===== config.mk =====
export PLATFORM = ihp-sg13g2
export DESIGN_NAME = drd_alu_seq
export DESIGN_NICKNAME = d
export VERILOG_FILES = /design/src/rtl/drd_alu_pkg.sv /design/src/rtl/drd_alu_cls_dec.sv /design/src/rtl/drd_alu_seq.sv
export SDC_FILE = /design/constraint.sdc
export NUM_CORES = 1
export LEC_CHECK = 0
export BUFFER_PORTS_ARGS = -buffer_cell sg13g2_buf_2
export CORE_MARGIN = 20
export CORE_UTILIZATION = 54
export CTS_CLUSTER_DIAMETER = 30
export DETAILED_ROUTE_END_ITERATION = 8
export MAX_ROUTING_LAYER = Metal4
export PLACE_DENSITY_LB_ADDON = 0.2
export SYNTH_ARGS = -nofsm -noshare
export SYNTH_HDL_FRONTEND = slang
export SYNTH_SLANG_ARGS = --single-unit

===== constraint.sdc =====
create_clock -name CLK -period 1.9 [get_ports CLK]
set_clock_uncertainty 0.2 [all_clocks]
set_input_delay 0.38 -clock CLK [delete_from_list [all_inputs] [get_ports CLK]]
set_output_delay 0.38 -clock CLK [all_outputs]
set_load 0.005 [all_outputs]

===== src/rtl/drd_alu_pkg.sv =====
// -----------------------------------------------------------------------------
// drd_alu_pkg
// Shared definitions for the ALU operation sequencer:
//   - 3-bit operation class codes (ocode[6:4])
//   - unit indices, shared by the one-hot unit enable and result-mux select
//   - sequencer FSM state encoding
// Optional feature macro used by the importing files: DRD_ALU_MAC_EN.
// -----------------------------------------------------------------------------
package drd_alu_pkg;

  localparam logic [2:0] CLS_ADDSUB = 3'd0;
  localparam logic [2:0] CLS_LOGIC  = 3'd1;
  localparam logic [2:0] CLS_SHIFT  = 3'd2;
  localparam logic [2:0] CLS_COM    = 3'd3;
  localparam logic [2:0] CLS_MUL    = 3'd4;
  localparam logic [2:0] CLS_MAC    = 3'd5;

  localparam int UNIT_ADDSUB = 0;
  localparam int UNIT_LOGIC  = 1;
  localparam int UNIT_SHIFT  = 2;
  localparam int UNIT_COM    = 3;
  localparam int UNIT_MUL    = 4;
  localparam int UNIT_MAC    = 5;
  localparam int UNIT_N      = 6;

  typedef enum logic [1:0] {
    ST_IDLE = 2'd0,
    ST_EXEC = 2'd1,
    ST_MULW = 2'd2,
    ST_HOLD = 2'd3
  } state_t;

endpackage


===== src/rtl/drd_alu_cls_dec.sv =====
// -----------------------------------------------------------------------------
// drd_alu_cls_dec
// Purely combinational class decoder: maps the 3-bit operation class to a
// one-hot unit enable and flags unsupported classes.
// Macro DRD_ALU_MAC_EN: when defined, class 101 decodes to the MAC unit;
// otherwise class 101 is flagged illegal and the MAC bit is never set.
// Ports:
//   cls      in  3  operation class
//   en       out 6  one-hot unit enable (bit order per drd_alu_pkg UNIT_*)
//   illegal  out 1  class not supported by this build
// -----------------------------------------------------------------------------
module drd_alu_cls_dec
  import drd_alu_pkg::*;
(
  input  logic [2:0]        cls,
  output logic [UNIT_N-1:0] en,
  output logic              illegal
);

  // class -> one-hot enable / illegal flag
  always_comb begin
    en      = 6'b000000;
    illegal = 1'b0;
    case (cls)
      CLS_ADDSUB: en[UNIT_ADDSUB] = 1'b1;
      CLS_LOGIC:  en[UNIT_LOGIC]  = 1'b1;
      CLS_SHIFT:  en[UNIT_SHIFT]  = 1'b1;
      CLS_COM:    en[UNIT_COM]    = 1'b1;
      CLS_MUL:    en[UNIT_MUL]    = 1'b1;
`ifdef DRD_ALU_MAC_EN
      CLS_MAC:    en[UNIT_MAC]    = 1'b1;
`else
      CLS_MAC:    illegal         = 1'b1;
`endif
      default:    illegal         = 1'b1;
    endcase
  end

endmodule


===== src/rtl/drd_alu_seq.sv =====
// -----------------------------------------------------------------------------
// drd_alu_seq
// Operation sequencer for a small ALU datapath. Accepts an opcode in IDLE,
// drives the one-hot unit enable for one cycle (single-cycle classes) or for
// MUL_CYCLES / MUL_CYCLES+1 cycles (MUL / MAC), pulses the result-register
// capture enable on the last execute cycle, then holds the result valid until
// the consumer takes it.
// Every operation starts with one decode cycle (counter value 0) in which the
// result-mux select is already set but no unit is enabled; this gives a
// result-valid latency of 2 cycles for single-cycle classes and MUL_CYCLES+1
// for MUL.
// Macro DRD_ALU_MAC_EN: compiles the MAC (class 101) path in; otherwise 101 is
// illegal and bit 5 of unit_en_o / sel_o is never set.
// Ports:
//   CLK          in   1  clock, rising edge
//   RST          in   1  synchronous active-high reset
//   op_valid_i   in   1  opcode request valid
//   op_ready_o   out  1  sequencer idle, can accept an opcode
//   ocode_i      in   7  [6:4] class, [0] MUL high/low half select
//   unit_en_o    out  6  one-hot unit enable
//   sel_o        out  6  one-hot result-mux select
//   sel_n_o      out  6  rail complement of sel_o
//   mul_hi_o     out  1  high product half select
//   reg_en_o     out  1  result register capture enable
//   res_valid_o  out  1  result register holds a valid result
//   res_ready_i  in   1  consumer accepts the result
//   illegal_o    out  1  one-cycle pulse for an unsupported class
//   busy_o       out  1  sequencer not idle
// -----------------------------------------------------------------------------
module drd_alu_seq
  import drd_alu_pkg::*;
#(
  parameter int MUL_CYCLES = 4,
  parameter int CNT_W      = 4
) (
  input  logic              CLK,
  input  logic              RST,
  input  logic              op_valid_i,
  output logic              op_ready_o,
  input  logic [6:0]        ocode_i,
  output logic [UNIT_N-1:0] unit_en_o,
  output logic [UNIT_N-1:0] sel_o,
  output logic [UNIT_N-1:0] sel_n_o,
  output logic              mul_hi_o,
  output logic              reg_en_o,
  output logic              res_valid_o,
  input  logic              res_ready_i,
  output logic              illegal_o,
  output logic              busy_o
);

  // counter value of the final execute cycle per class group
  localparam logic [CNT_W-1:0] ONE_LAST = CNT_W'(1);
  localparam logic [CNT_W-1:0] MUL_LAST = CNT_W'(MUL_CYCLES);
  localparam logic [CNT_W-1:0] MAC_LAST = CNT_W'(MUL_CYCLES + 1);
  localparam logic [CNT_W-1:0] CNT_ZERO = {CNT_W{1'b0}};

  state_t              state_r, state_next_s;
  logic [CNT_W-1:0]    cnt_r, cnt_next_s;
  logic [CNT_W-1:0]    last_r, last_next_s;
  logic [UNIT_N-1:0]   sel_r, sel_next_s;
  logic                mul_hi_r, mul_hi_next_s;
  logic                illegal_next_s;
  logic [UNIT_N-1:0]   dec_en_s;
  logic                dec_illegal_s;
  logic                active_next_s;
  logic [UNIT_N-1:0]   unit_en_r;
  logic                reg_en_r, res_valid_r, illegal_r, ready_r, busy_r;
  logic                ocode_unused_s;

  // only the class field and the half-select bit carry meaning
  assign ocode_unused_s = ^ocode_i[3:1];

  drd_alu_cls_dec u_cls_dec (
    .cls     (ocode_i[6:4]),
    .en      (dec_en_s),
    .illegal (dec_illegal_s)
  );

  // next-state, counter and latched-operand logic
  always_comb begin
    state_next_s   = state_r;
    cnt_next_s     = cnt_r;
    last_next_s    = last_r;
    sel_next_s     = sel_r;
    mul_hi_next_s  = mul_hi_r;
    illegal_next_s = 1'b0;
    case (state_r)
      ST_IDLE: begin
        cnt_next_s = CNT_ZERO;
        if (op_valid_i) begin
          if (dec_illegal_s) begin
            // accepted but dropped: stay idle, only flag it
            illegal_next_s = 1'b1;
          end else begin
            sel_next_s    = dec_en_s;
            mul_hi_next_s = ocode_i[0];
            if (dec_en_s[UNIT_MUL]) begin
              state_next_s = ST_MULW;
              last_next_s  = MUL_LAST;
            end else if (dec_en_s[UNIT_MAC]) begin
              state_next_s = ST_MULW;
              last_next_s  = MAC_LAST;
            end else begin
              state_next_s = ST_EXEC;
              last_next_s  = ONE_LAST;
            end
          end
        end else begin
          state_next_s = ST_IDLE;
        end
      end
      ST_EXEC, ST_MULW: begin
        if (cnt_r == last_r) begin
          state_next_s = ST_HOLD;
        end else begin
          cnt_next_s = cnt_r + ONE_LAST;
        end
      end
      ST_HOLD: begin
        if (res_ready_i) begin
          state_next_s  = ST_IDLE;
          cnt_next_s    = CNT_ZERO;
          sel_next_s    = 6'b000000;
          mul_hi_next_s = 1'b0;
        end else begin
          state_next_s = ST_HOLD;
        end
      end
      default: begin
        state_next_s  = ST_IDLE;
        cnt_next_s    = CNT_ZERO;
        sel_next_s    = 6'b000000;
        mul_hi_next_s = 1'b0;
      end
    endcase
  end

  // execute window: past the decode cycle of EXEC/MULW
  always_comb begin
    active_next_s = 1'b0;
    if ((state_next_s == ST_EXEC) || (state_next_s == ST_MULW)) begin
      active_next_s = (cnt_next_s != CNT_ZERO);
    end else begin
      active_next_s = 1'b0;
    end
  end

  // state and registered outputs, all derived from next-state values
  always_ff @(posedge CLK) begin
    if (RST) begin
      state_r     <= ST_IDLE;
      cnt_r       <= CNT_ZERO;
      last_r      <= CNT_ZERO;
      sel_r       <= 6'b000000;
      mul_hi_r    <= 1'b0;
      illegal_r   <= 1'b0;
      unit_en_r   <= 6'b000000;
      reg_en_r    <= 1'b0;
      res_valid_r <= 1'b0;
      ready_r     <= 1'b1;
      busy_r      <= 1'b0;
    end else begin
      state_r     <= state_next_s;
      cnt_r       <= cnt_next_s;
      last_r      <= last_next_s;
      sel_r       <= sel_next_s;
      mul_hi_r    <= mul_hi_next_s;
      illegal_r   <= illegal_next_s;
      unit_en_r   <= active_next_s ? sel_next_s : 6'b000000;
      reg_en_r    <= active_next_s && (cnt_next_s == last_next_s);
      res_valid_r <= (state_next_s == ST_HOLD);
      ready_r     <= (state_next_s == ST_IDLE);
      busy_r      <= (state_next_s != ST_IDLE);
    end
  end

  assign op_ready_o  = ready_r;
  assign busy_o      = busy_r;
  assign unit_en_o   = unit_en_r;
  assign sel_o       = sel_r;
  assign sel_n_o     = ~sel_r;
  assign mul_hi_o    = mul_hi_r;
  assign reg_en_o    = reg_en_r;
  assign res_valid_o = res_valid_r;
  assign illegal_o   = illegal_r;

endmodule


* Word-level counts from Yosys, hierarchy flattened
Cells that the tools add are included.
** Storage, ports and cells
- Register bits :: 28
- Bits of input ports :: 11
- Output and inout port bits :: 24
- Logic and storage cells :: 72
** Cells by class
- Add/subtract/negate cells :: 1
- Equal/unequal tests :: 15
- Mux-type cells :: 28
- Bitwise operators :: 4
- Reductions and logical operators :: 13
** Operators with widths (number)
- two-way mux 4 bit :: 5
- two-way mux 6 bit :: 3
- case mux 4 bit (3 select lines) :: 1
- case mux 6 bit (2 select lines) :: 1
- two-way mux 1 bit :: 10
- two-way mux 2 bit :: 5
- == test 2 bit, second input constant :: 4
- == test 4 bit :: 2
- == test 3 x 2 -> 1 bit, second input constant :: 2
- != test 2 bit, second input constant :: 3
- NOT 6 bit :: 1
- case mux 2 bit (3 select lines) :: 1
- OR reduction 5 bit :: 1
- adder 4 x 1 -> 4 bit, second input constant :: 1
- == test 2 x 1 -> 1 bit, second input constant :: 2
- zero test 2 bit :: 2
- AND reduction 4 bit :: 1
- nonzero test 2 bit :: 2
- nonzero test 4 bit :: 1
- OR reduction 2 bit :: 2
- == test 3 x 1 -> 1 bit, second input constant :: 1
- == test 3 bit, second input constant :: 1
- zero test 3 bit :: 1
- two-way mux 3 bit :: 1
- 5 further kinds :: 7

* Logic depth before layout (Yosys ltp)
Gate-level depths: netlist (run 1).
- Depth after elaboration :: 11
- Mapped depth :: 8
- Gate-level depth less buffers :: 6

* Cells and area by module
A second synthesis (run 1) with hierarchy kept.
** Unflattened totals
- Cells, all modules :: 163
- Area, all modules :: 2656.0 µm²
** Modules (own cells, without submodules)
- drd_alu_seq :: instances 1, cells an instance 152, area each 2561.7 µm², sequential area each 1371.7 µm²
- drd_alu_cls_dec :: instances 1, cells an instance 11, area each 94.3 µm², sequential area each 0.0 µm²

* Least setup slack after synthesis (run 1)
Ideal clock, no wire load.
- Kind :: input to register
- Start point :: input port op_valid_i
- End point :: register reg_en_r (netlist: reg_en_o)
- Library setup time :: 0.121 ns
- Arrival :: 1.136 ns
- Required time :: 1.579 ns
- Path slack :: 0.443 ns
- Cell stages on the path :: 6
- Buffers on the path :: 0
- Cells stage by stage :: inv_1 > nor4_2 > o21ai_1 > or3_1 > a22oi_1 > and4_1
** Between the ends
- Longest elaborated chain between the ends :: 6
- Elaborated cells on any way between the ends :: 10
- Those cells by class :: 3 x eq/ne; 5 x mux; 2 x reduce/logical
** RTL lines
- from (decl) :: RTL line drd_alu_seq.sv:38 : input logic op_valid_i,
- two-way mux 2 bit :: RTL line drd_alu_seq.sv:91 : if (op_valid_i) begin
- case mux 2 bit (3 select lines) :: RTL line drd_alu_seq.sv:88 : case (state_r)
- == test 2 x 1 -> 1 bit / == test 2 bit (equally long branches) :: RTL line drd_alu_seq.sv:142 : if ((state_next_s == ST_EXEC) || (state_next_s == ST_MULW)) begin
- logical OR 1 bit :: RTL line drd_alu_seq.sv:142
- two-way mux 1 bit :: RTL line drd_alu_seq.sv:142
- logical AND 1 bit * :: RTL line drd_alu_seq.sv:171 : reg_en_r <= active_next_s && (cnt_next_s == last_next_s);
- to (signal assigned) :: RTL line drd_alu_seq.sv:171
- to (decl) :: RTL line drd_alu_seq.sv:68 : logic reg_en_r, res_valid_r, illegal_r, ready_r, busy_r;
Every way passes the cells marked *; elsewhere a longest branch is shown, timed or not.
A chain may end at the register's enable or synchronous reset.

* Final worst setup path (run 1)
- Start point :: register cnt_r[1]
- End point :: register reg_en_r (netlist: reg_en_o)
** Between the ends
- Longest elaborated chain between the ends :: 7
- Elaborated cells on any way between the ends :: 14
- Those cells by class :: 1 x add/sub; 4 x eq/ne; 6 x mux; 3 x reduce/logical
** RTL lines
- from (decl) :: RTL line drd_alu_seq.sv:59 : logic [CNT_W-1:0] cnt_r, cnt_next_s;
- from (signal assigned) :: RTL line drd_alu_seq.sv:165 : cnt_r <= cnt_next_s;
- parallel branches: the longest is 6 deep, another holds adder 4 x 1 -> 4 bit
- logical AND 1 bit * :: RTL line drd_alu_seq.sv:171
Mark *: on every way between the ends.

==> run_results.csv, run 1 <==
group,metric,value,unit
timing,clock.fmax,0.571,GHz
floorplan,core,0.00450,sq mm
floorplan,taps,0,
logic_synthesis,synthCells,160,
logic_synthesis,ys_types,31,
timing,hold_violations,0,
status,status,"finished clean",
flow_run,max_cap_violations,0,
placed_design,io_buffers,31,
setup_path,timing_worst_setup_path_type,"reg2reg",
floorplan,io_pins,35,
power,power_density,412,mW/mm^2
setup_path,worstPathArrival,1610,ps
drt,drt-initial-drc-count,88,
grt,grt_max_degree,9,
setup_path,critPathMostFrequentCell,"and4_1",
setup_path,cpPeakStageDelay,280,ps
setup_path,r2r_cells,6,
logic_synthesis,synth_warnings,1,
power,intPower,1040,uW
logic_synthesis,avgSynthCellArea,16.8,sq um
finish,drive_gt1_share,17.3,%
placed_design,hpwlAfterDp,4000,um
logic_synthesis,synth_top_area_share,51.2,%
clock_network,cts_setup_buffers,0,
clock_network,clock_sinks,28,
setup_path,cp_slowest_cell,"and4_1",
min_path,holdPathStages,1,
finish,antenna_cells,0,
grt,antenna_found_initial,0,
power,p_sw,275,uW
floorplan,die_w,110,um
setup_path,timing.rr.end,"reg_en_o",
drt,drt-total-wl,4870,um
grt,first_global_vias,1205,
floorplan,start_util,59.5,%
timing,slew_violations,0,
setup_path,critical_path_buf_inv_count,0,
timing,period_needed,1750,ps
drt,ant_nets,0,
timing,worst_slew_pin_slew,308,ps
power,comb_power_share,18.6,%
clock_network,cts_tree,"done",
drt,num_vias,1246,
floorplan,die-height,110,um
timing,drv_fanout,0,
placed_design,place.gp.congestion,0.608,
timing,fin_setup_tns,0,ps
clock_network,clock-root-buffer,"buf_4",
drt,vias_per_cell,5.51,
clock_network,cts_buffer_depth,2,
power,power.share.switching,20.9,%
setup_path,rrSetupSlack,150,ps
grt,grt_overflow,0,
setup_path,critPathTopFamily,"simple AND/OR/NAND/NOR gates",
clock_network,clock_latency,190,ps
min_path,worstHoldPathType,"reg2reg",
setup_path,crit_fanout,8,
setup_path,crit_required,1760,ps
logic_synthesis,ys_seq_elements,28,
logic_synthesis,synth_area_leaders,"dfrbpq_1 (51%), nand2_1 (3.8%), nor2_1 (3.5%), xnor2_1 (3.2%), and2_1 (3.0%)",
logic_synthesis,ys_seq_area_share,51.2,%
finish,layout_commonest_cell,"buf_2",
power,vdd.ir_drop.worst,0.00423,V
grt,grt_pass1_wl,7520,um
floorplan,rows,17,
logic_synthesis,netlist_area,0.00268,sq mm
drt,wl_per_cell,21.5,um
timing,rsz0062_at_grt,"false",
clock_network,ctsHoldBuffers,0,
min_path,min-delay-start,"sel_o[5]",
timing,finalSetupViolCount,0,
drt,drc,0,
power,seq_power_share,65.4,%
setup_path,critPathCaptureType,"flip-flop",
finish,syn2layout_area_growth,19.4,%
setup_path,worstReg2RegStart,"cnt_r[1]",
setup_path,start_kind,"flip-flop",
finish,final_cell_mix,"buf_2 (31), dfrbpq_1 (28), tiehi (28)",
finish,nets,239,
power,p_leak,0.0945,uW
timing,holdWs,106,ps
clock_network,cts_buffers,5,
clock_network,clkSlewWorstSetupHoldPaths,50,ps
clock_network,htree_levels,2,
logic_synthesis,synth_area_leader_cell,"dfrbpq_1",
drt,dr.pass1.iters,4,
clock_network,postCtsResizedCells,0,
grt,grt_usage,7.76,%
setup_path,cp_cell_sequence,"xnor2_1, and4_1, mux2_1, a221oi_1, nor3_2, and4_1",
power,p_clk_share,15.9,%
floorplan,dieArea,0.0122,sq mm
timing,period_share,92.1,%
timing,max-slew-margin-rel,87.7,%
min_path,holdPathEnd,"unit_en_o[5]",
[sequential cells by signal, summed over array words and instances (netlist names), 2 cells and up]
signal,cells
state_r,2
sel_o,6
cnt_r,4
unit_en_o,6
last_r,4
[logic make-up (layout without fill, tap and decap cells)]
family	Yosys count	count (layout)	share of synthesized area, %
AO/OA/AOI/OAI	26	26	10.1
XOR/XNOR	8	8	4.33
buffers and inverters	19	58	6.16
flip-flops	28	28	51.2
multiplexers	3	3	2.03
other	1	28	0.271
AND/OR/NAND/NOR	75	75	25.9
[metrics by stage]
step | worst slack, ps | instances | power, uW | cell area [sq um] | utilization [%]
global placement | 194 | 221 | 1100 | 3130 | 69.5
detailed placement | 143 | 221 | 1110 | 3130 | 69.5
CTS | 161 | 226 | 1320 | 3200 | 71.1
finish | 149 | 226 | 1320 | 3200 | 71.1
global route | 46.9 | 226 | 1370 | 3200 | 71.1
floorplan | 443 | 187 | 1070 | 2880 | -
[how the worst max path moves through the flow]
stage	startpoint	to	slack [ps]	cells after the start
2_1_floorplan	op_valid_i	reg_en_o	440	6
3_3_place_gp	res_ready_i	reg_en_o	190	6
3_5_place_dp	res_ready_i	reg_en_o	140	6
4_1_cts	cnt_r[1]	reg_en_o	160	6
5_1_grt	cnt_r[1]	reg_en_o	50	6
6_report	cnt_r[1]	reg_en_o	150	6
[final cells by class]
class	count	area, sq um
clock buffers	5	72.6
repair buffers	40	347
tie cells	28	203
multi-input cells	112	1140
inverters	13	70.8
fillers	224	1300
flip-flops and latches	28	1370
[layer usage]
layer   global-route usage, %  routed length, um  up-vias
Metal1                      -                  -      668
Metal4                      0                187        0
Metal3                   8.38               2000       36
Metal2                   14.7               2680      542
Metal5                      -                  0        -
[synthesized netlist by cell type]
cell      instances
a21oi_1           8
nor4_2            1
buf_1             2
a22oi_1           3
a21o_1            4
nand3_1           6
tiehi             1
o21ai_1           8
or3_1             2
and3_1            4
and2_1            9
nand2b_1          2
xor2_1            2
nand4_1           2
nand3b_1          1
nor2b_1           7
buf_8             3
nand2_1          14
nor3_2            1
a221oi_1          3
dfrbpq_1         28
buf_2             1
mux2_1            3
nor2_1           13
nor3_1            6
xnor2_1           6
nor4_1            1
and4_1            2
or2_2             1
or2_1             3
inv_1            13
[power by group through the flow]
| stage | combinational [uW] | sequential [uW] | clock, uW |
|---|---|---|---|
| 2_1_floorplan | 199 | 869 | 0 |
| 3_3_place_gp | 232 | 873 | 0 |
| 3_5_place_dp | 240 | 874 | 0 |
| 4_1_cts | 242 | 862 | 219 |
| 5_1_grt | 270 | 864 | 236 |
| 6_report | 245 | 862 | 210 |
(Power assumes the default switching activity.)
==> inputs of run 2 (changes only) <==
BUFFER_PORTS_ARGS = default   (was -buffer_cell sg13g2_buf_2)
CORE_UTILIZATION = 60   (was 54)
DONT_BUFFER_PORTS = 1   (was default)
==> run 2 against run 1 <==
Core utilization increased by 1.0 points; worst setup slack improved by 47 ps; die area decreased by 6.4%; largest power group unchanged; sequential cell count unchanged; largest cell class unchanged; critical path depth unchanged; sequential share of layout area increased by 4.6 points.
==> run_results.csv, run 2 (synthesized netlist as in run 1, its figures left out) <==
group,metric,value,unit
power,power.total,1230,uW
timing,period_needed,1700,ps
floorplan,io_pins,35,
setup_path,cp_slowest_cell,"dfrbpq_1",
setup_path,start_kind,"flip-flop",
setup_path,cp_cell_sequence,"xnor2_1, and4_1, mux2_1, a221oi_1, nor3_2, and4_1",
power,p_clk_share,12.8,%
timing,fin_setup_tns,0,ps
min_path,holdPathEnd,"cnt_r[3]",
setup_path,worstReg2RegStart,"cnt_r[1]",
setup_path,critPathTopFamily,"simple AND/OR/NAND/NOR gates",
drt,ant_nets,0,
setup_path,critPathMostFrequentCell,"and4_1",
drt,drt-total-wl,4720,um
timing,holdWs,23.4,ps
finish,final_cell_mix,"dfrbpq_1 (28), tiehi (28), nand2_1 (14)",
power,p_leak,0.0817,uW
power,vdd.ir_drop.worst,0.00368,V
timing,clock.fmax,0.587,GHz
drt,vias_per_cell,5.90,
power,power.share.switching,20.7,%
placed_design,hpwlAfterDp,3840,um
placed_design,io_buffers,0,
drt,drt-initial-drc-count,73,
timing,worst_slew_pin_slew,309,ps
setup_path,rrSetupSlack,200,ps
setup_path,r2r_cells,6,
grt,grt_overflow,0,
grt,first_global_vias,1085,
power,power_density,426,mW/mm^2
timing,drv_fanout,0,
grt,grt_usage,8.32,%
flow_run,max_cap_violations,0,
grt,grt_pass1_wl,7080,um
finish,drive_gt1_share,4.66,%
floorplan,taps,0,
clock_network,cts_buffers,5,
drt,num_vias,1138,
clock_network,clock_sinks,28,
floorplan,start_util,66.9,%
floorplan,die_w,107,um
clock_network,cts_setup_buffers,0,
timing,max-slew-margin-rel,87.7,%
setup_path,worstPathArrival,1590,ps
power,seq_power_share,70.0,%
clock_network,cts_tree,"done",
floorplan,dieArea,0.0114,sq mm
setup_path,critical_path_buf_inv_count,0,
min_path,holdPathStages,1,
clock_network,htree_levels,2,
drt,drc,0,
clock_network,clock-root-buffer,"buf_2",
floorplan,die-height,107,um
placed_design,place.gp.congestion,0.601,
finish,nets,206,
clock_network,postCtsResizedCells,0,
clock_network,cts_buffer_depth,2,
status,status,"finished clean",
timing,rsz0062_at_grt,"false",
placed_design,dp.cells,187,
finish,syn2layout_area_growth,7.78,%
grt,grt_max_degree,20,
grt,antenna_found_initial,0,
timing,slew_violations,0,
setup_path,crit_fanout,8,
finish,antenna_cells,0,
setup_path,crit_required,1780,ps
power,comb_power_share,17.2,%
finish,final_cell_count_no_fill,193,
drt,wl_per_cell,24.4,um
timing,hold_violations,0,
power,intPower,977,uW
timing,finalSetupViolCount,0,
min_path,worstHoldPathType,"in2reg",
clock_network,clock_latency,200,ps
setup_path,timing_worst_setup_path_type,"reg2reg",
drt,dr.pass1.iters,4,
setup_path,critPathCaptureType,"flip-flop",
power,p_sw,254,uW
floorplan,core,0.00401,sq mm
timing,period_share,89.7,%
floorplan,rows,16,
setup_path,cpPeakStageDelay,280,ps
setup_path,timing.rr.end,"reg_en_o",
clock_network,clkSlewWorstSetupHoldPaths,80,ps
min_path,min-delay-start,"RST",
-- run 2: what timing repair did --
item                                    CTS  global route
endpoints found under the setup margin    0             0
endpoints found under the hold margin     0             1
hold buffers                              0             1
-- run 2: final cells by class --
cell class | count | area, sq um
tie | 28 | 203
clock buffer | 5 | 45.4
fill | 186 | 1120
timing repair buffer | 7 | 61.7
inverter | 13 | 70.8
sequential | 28 | 1370
multi-input combinational | 112 | 1140
-- run 2: worst max path at each step --
stage                     cells past startpoint  slack (ps)        from       end
after floorplan                               6         440  op_valid_i  reg_en_o
after global placement                        6         260    cnt_r[1]  reg_en_o
after detailed placement                      6         220    cnt_r[1]  reg_en_o
after CTS                                     6         210    cnt_r[1]  reg_en_o
after global routing                          6          50    cnt_r[1]  reg_en_o
final                                         6         200    cnt_r[1]  reg_en_o
-- run 2: power by group through the flow --
stage | combinational, uW | sequential (uW) | clock (uW)
finish | 212 | 862 | 157
global route | 237 | 862 | 189
CTS | 207 | 862 | 165
detailed placement | 206 | 880 | 0
global placement | 198 | 878 | 0
floorplan | 199 | 869 | 0
-- run 2: per-layer routing --
layer	wire, um	vias to the layer above	track usage, %
Metal1	-	599	-
Metal2	2600	497	16.8
Metal3	1860	42	8.09
Metal4	258	0	0.131
Metal5	0	-	-
-- run 2: metrics by stage --
step	util [%]	instance area [sq um]	setup WS [ps]
after detailed placement	70.6	2830	223
after floorplan	-	2880	443
after global placement	70.6	2830	258
after CTS	71.7	2870	207
final	72.1	2890	197
after global routing	72.1	2890	53.6
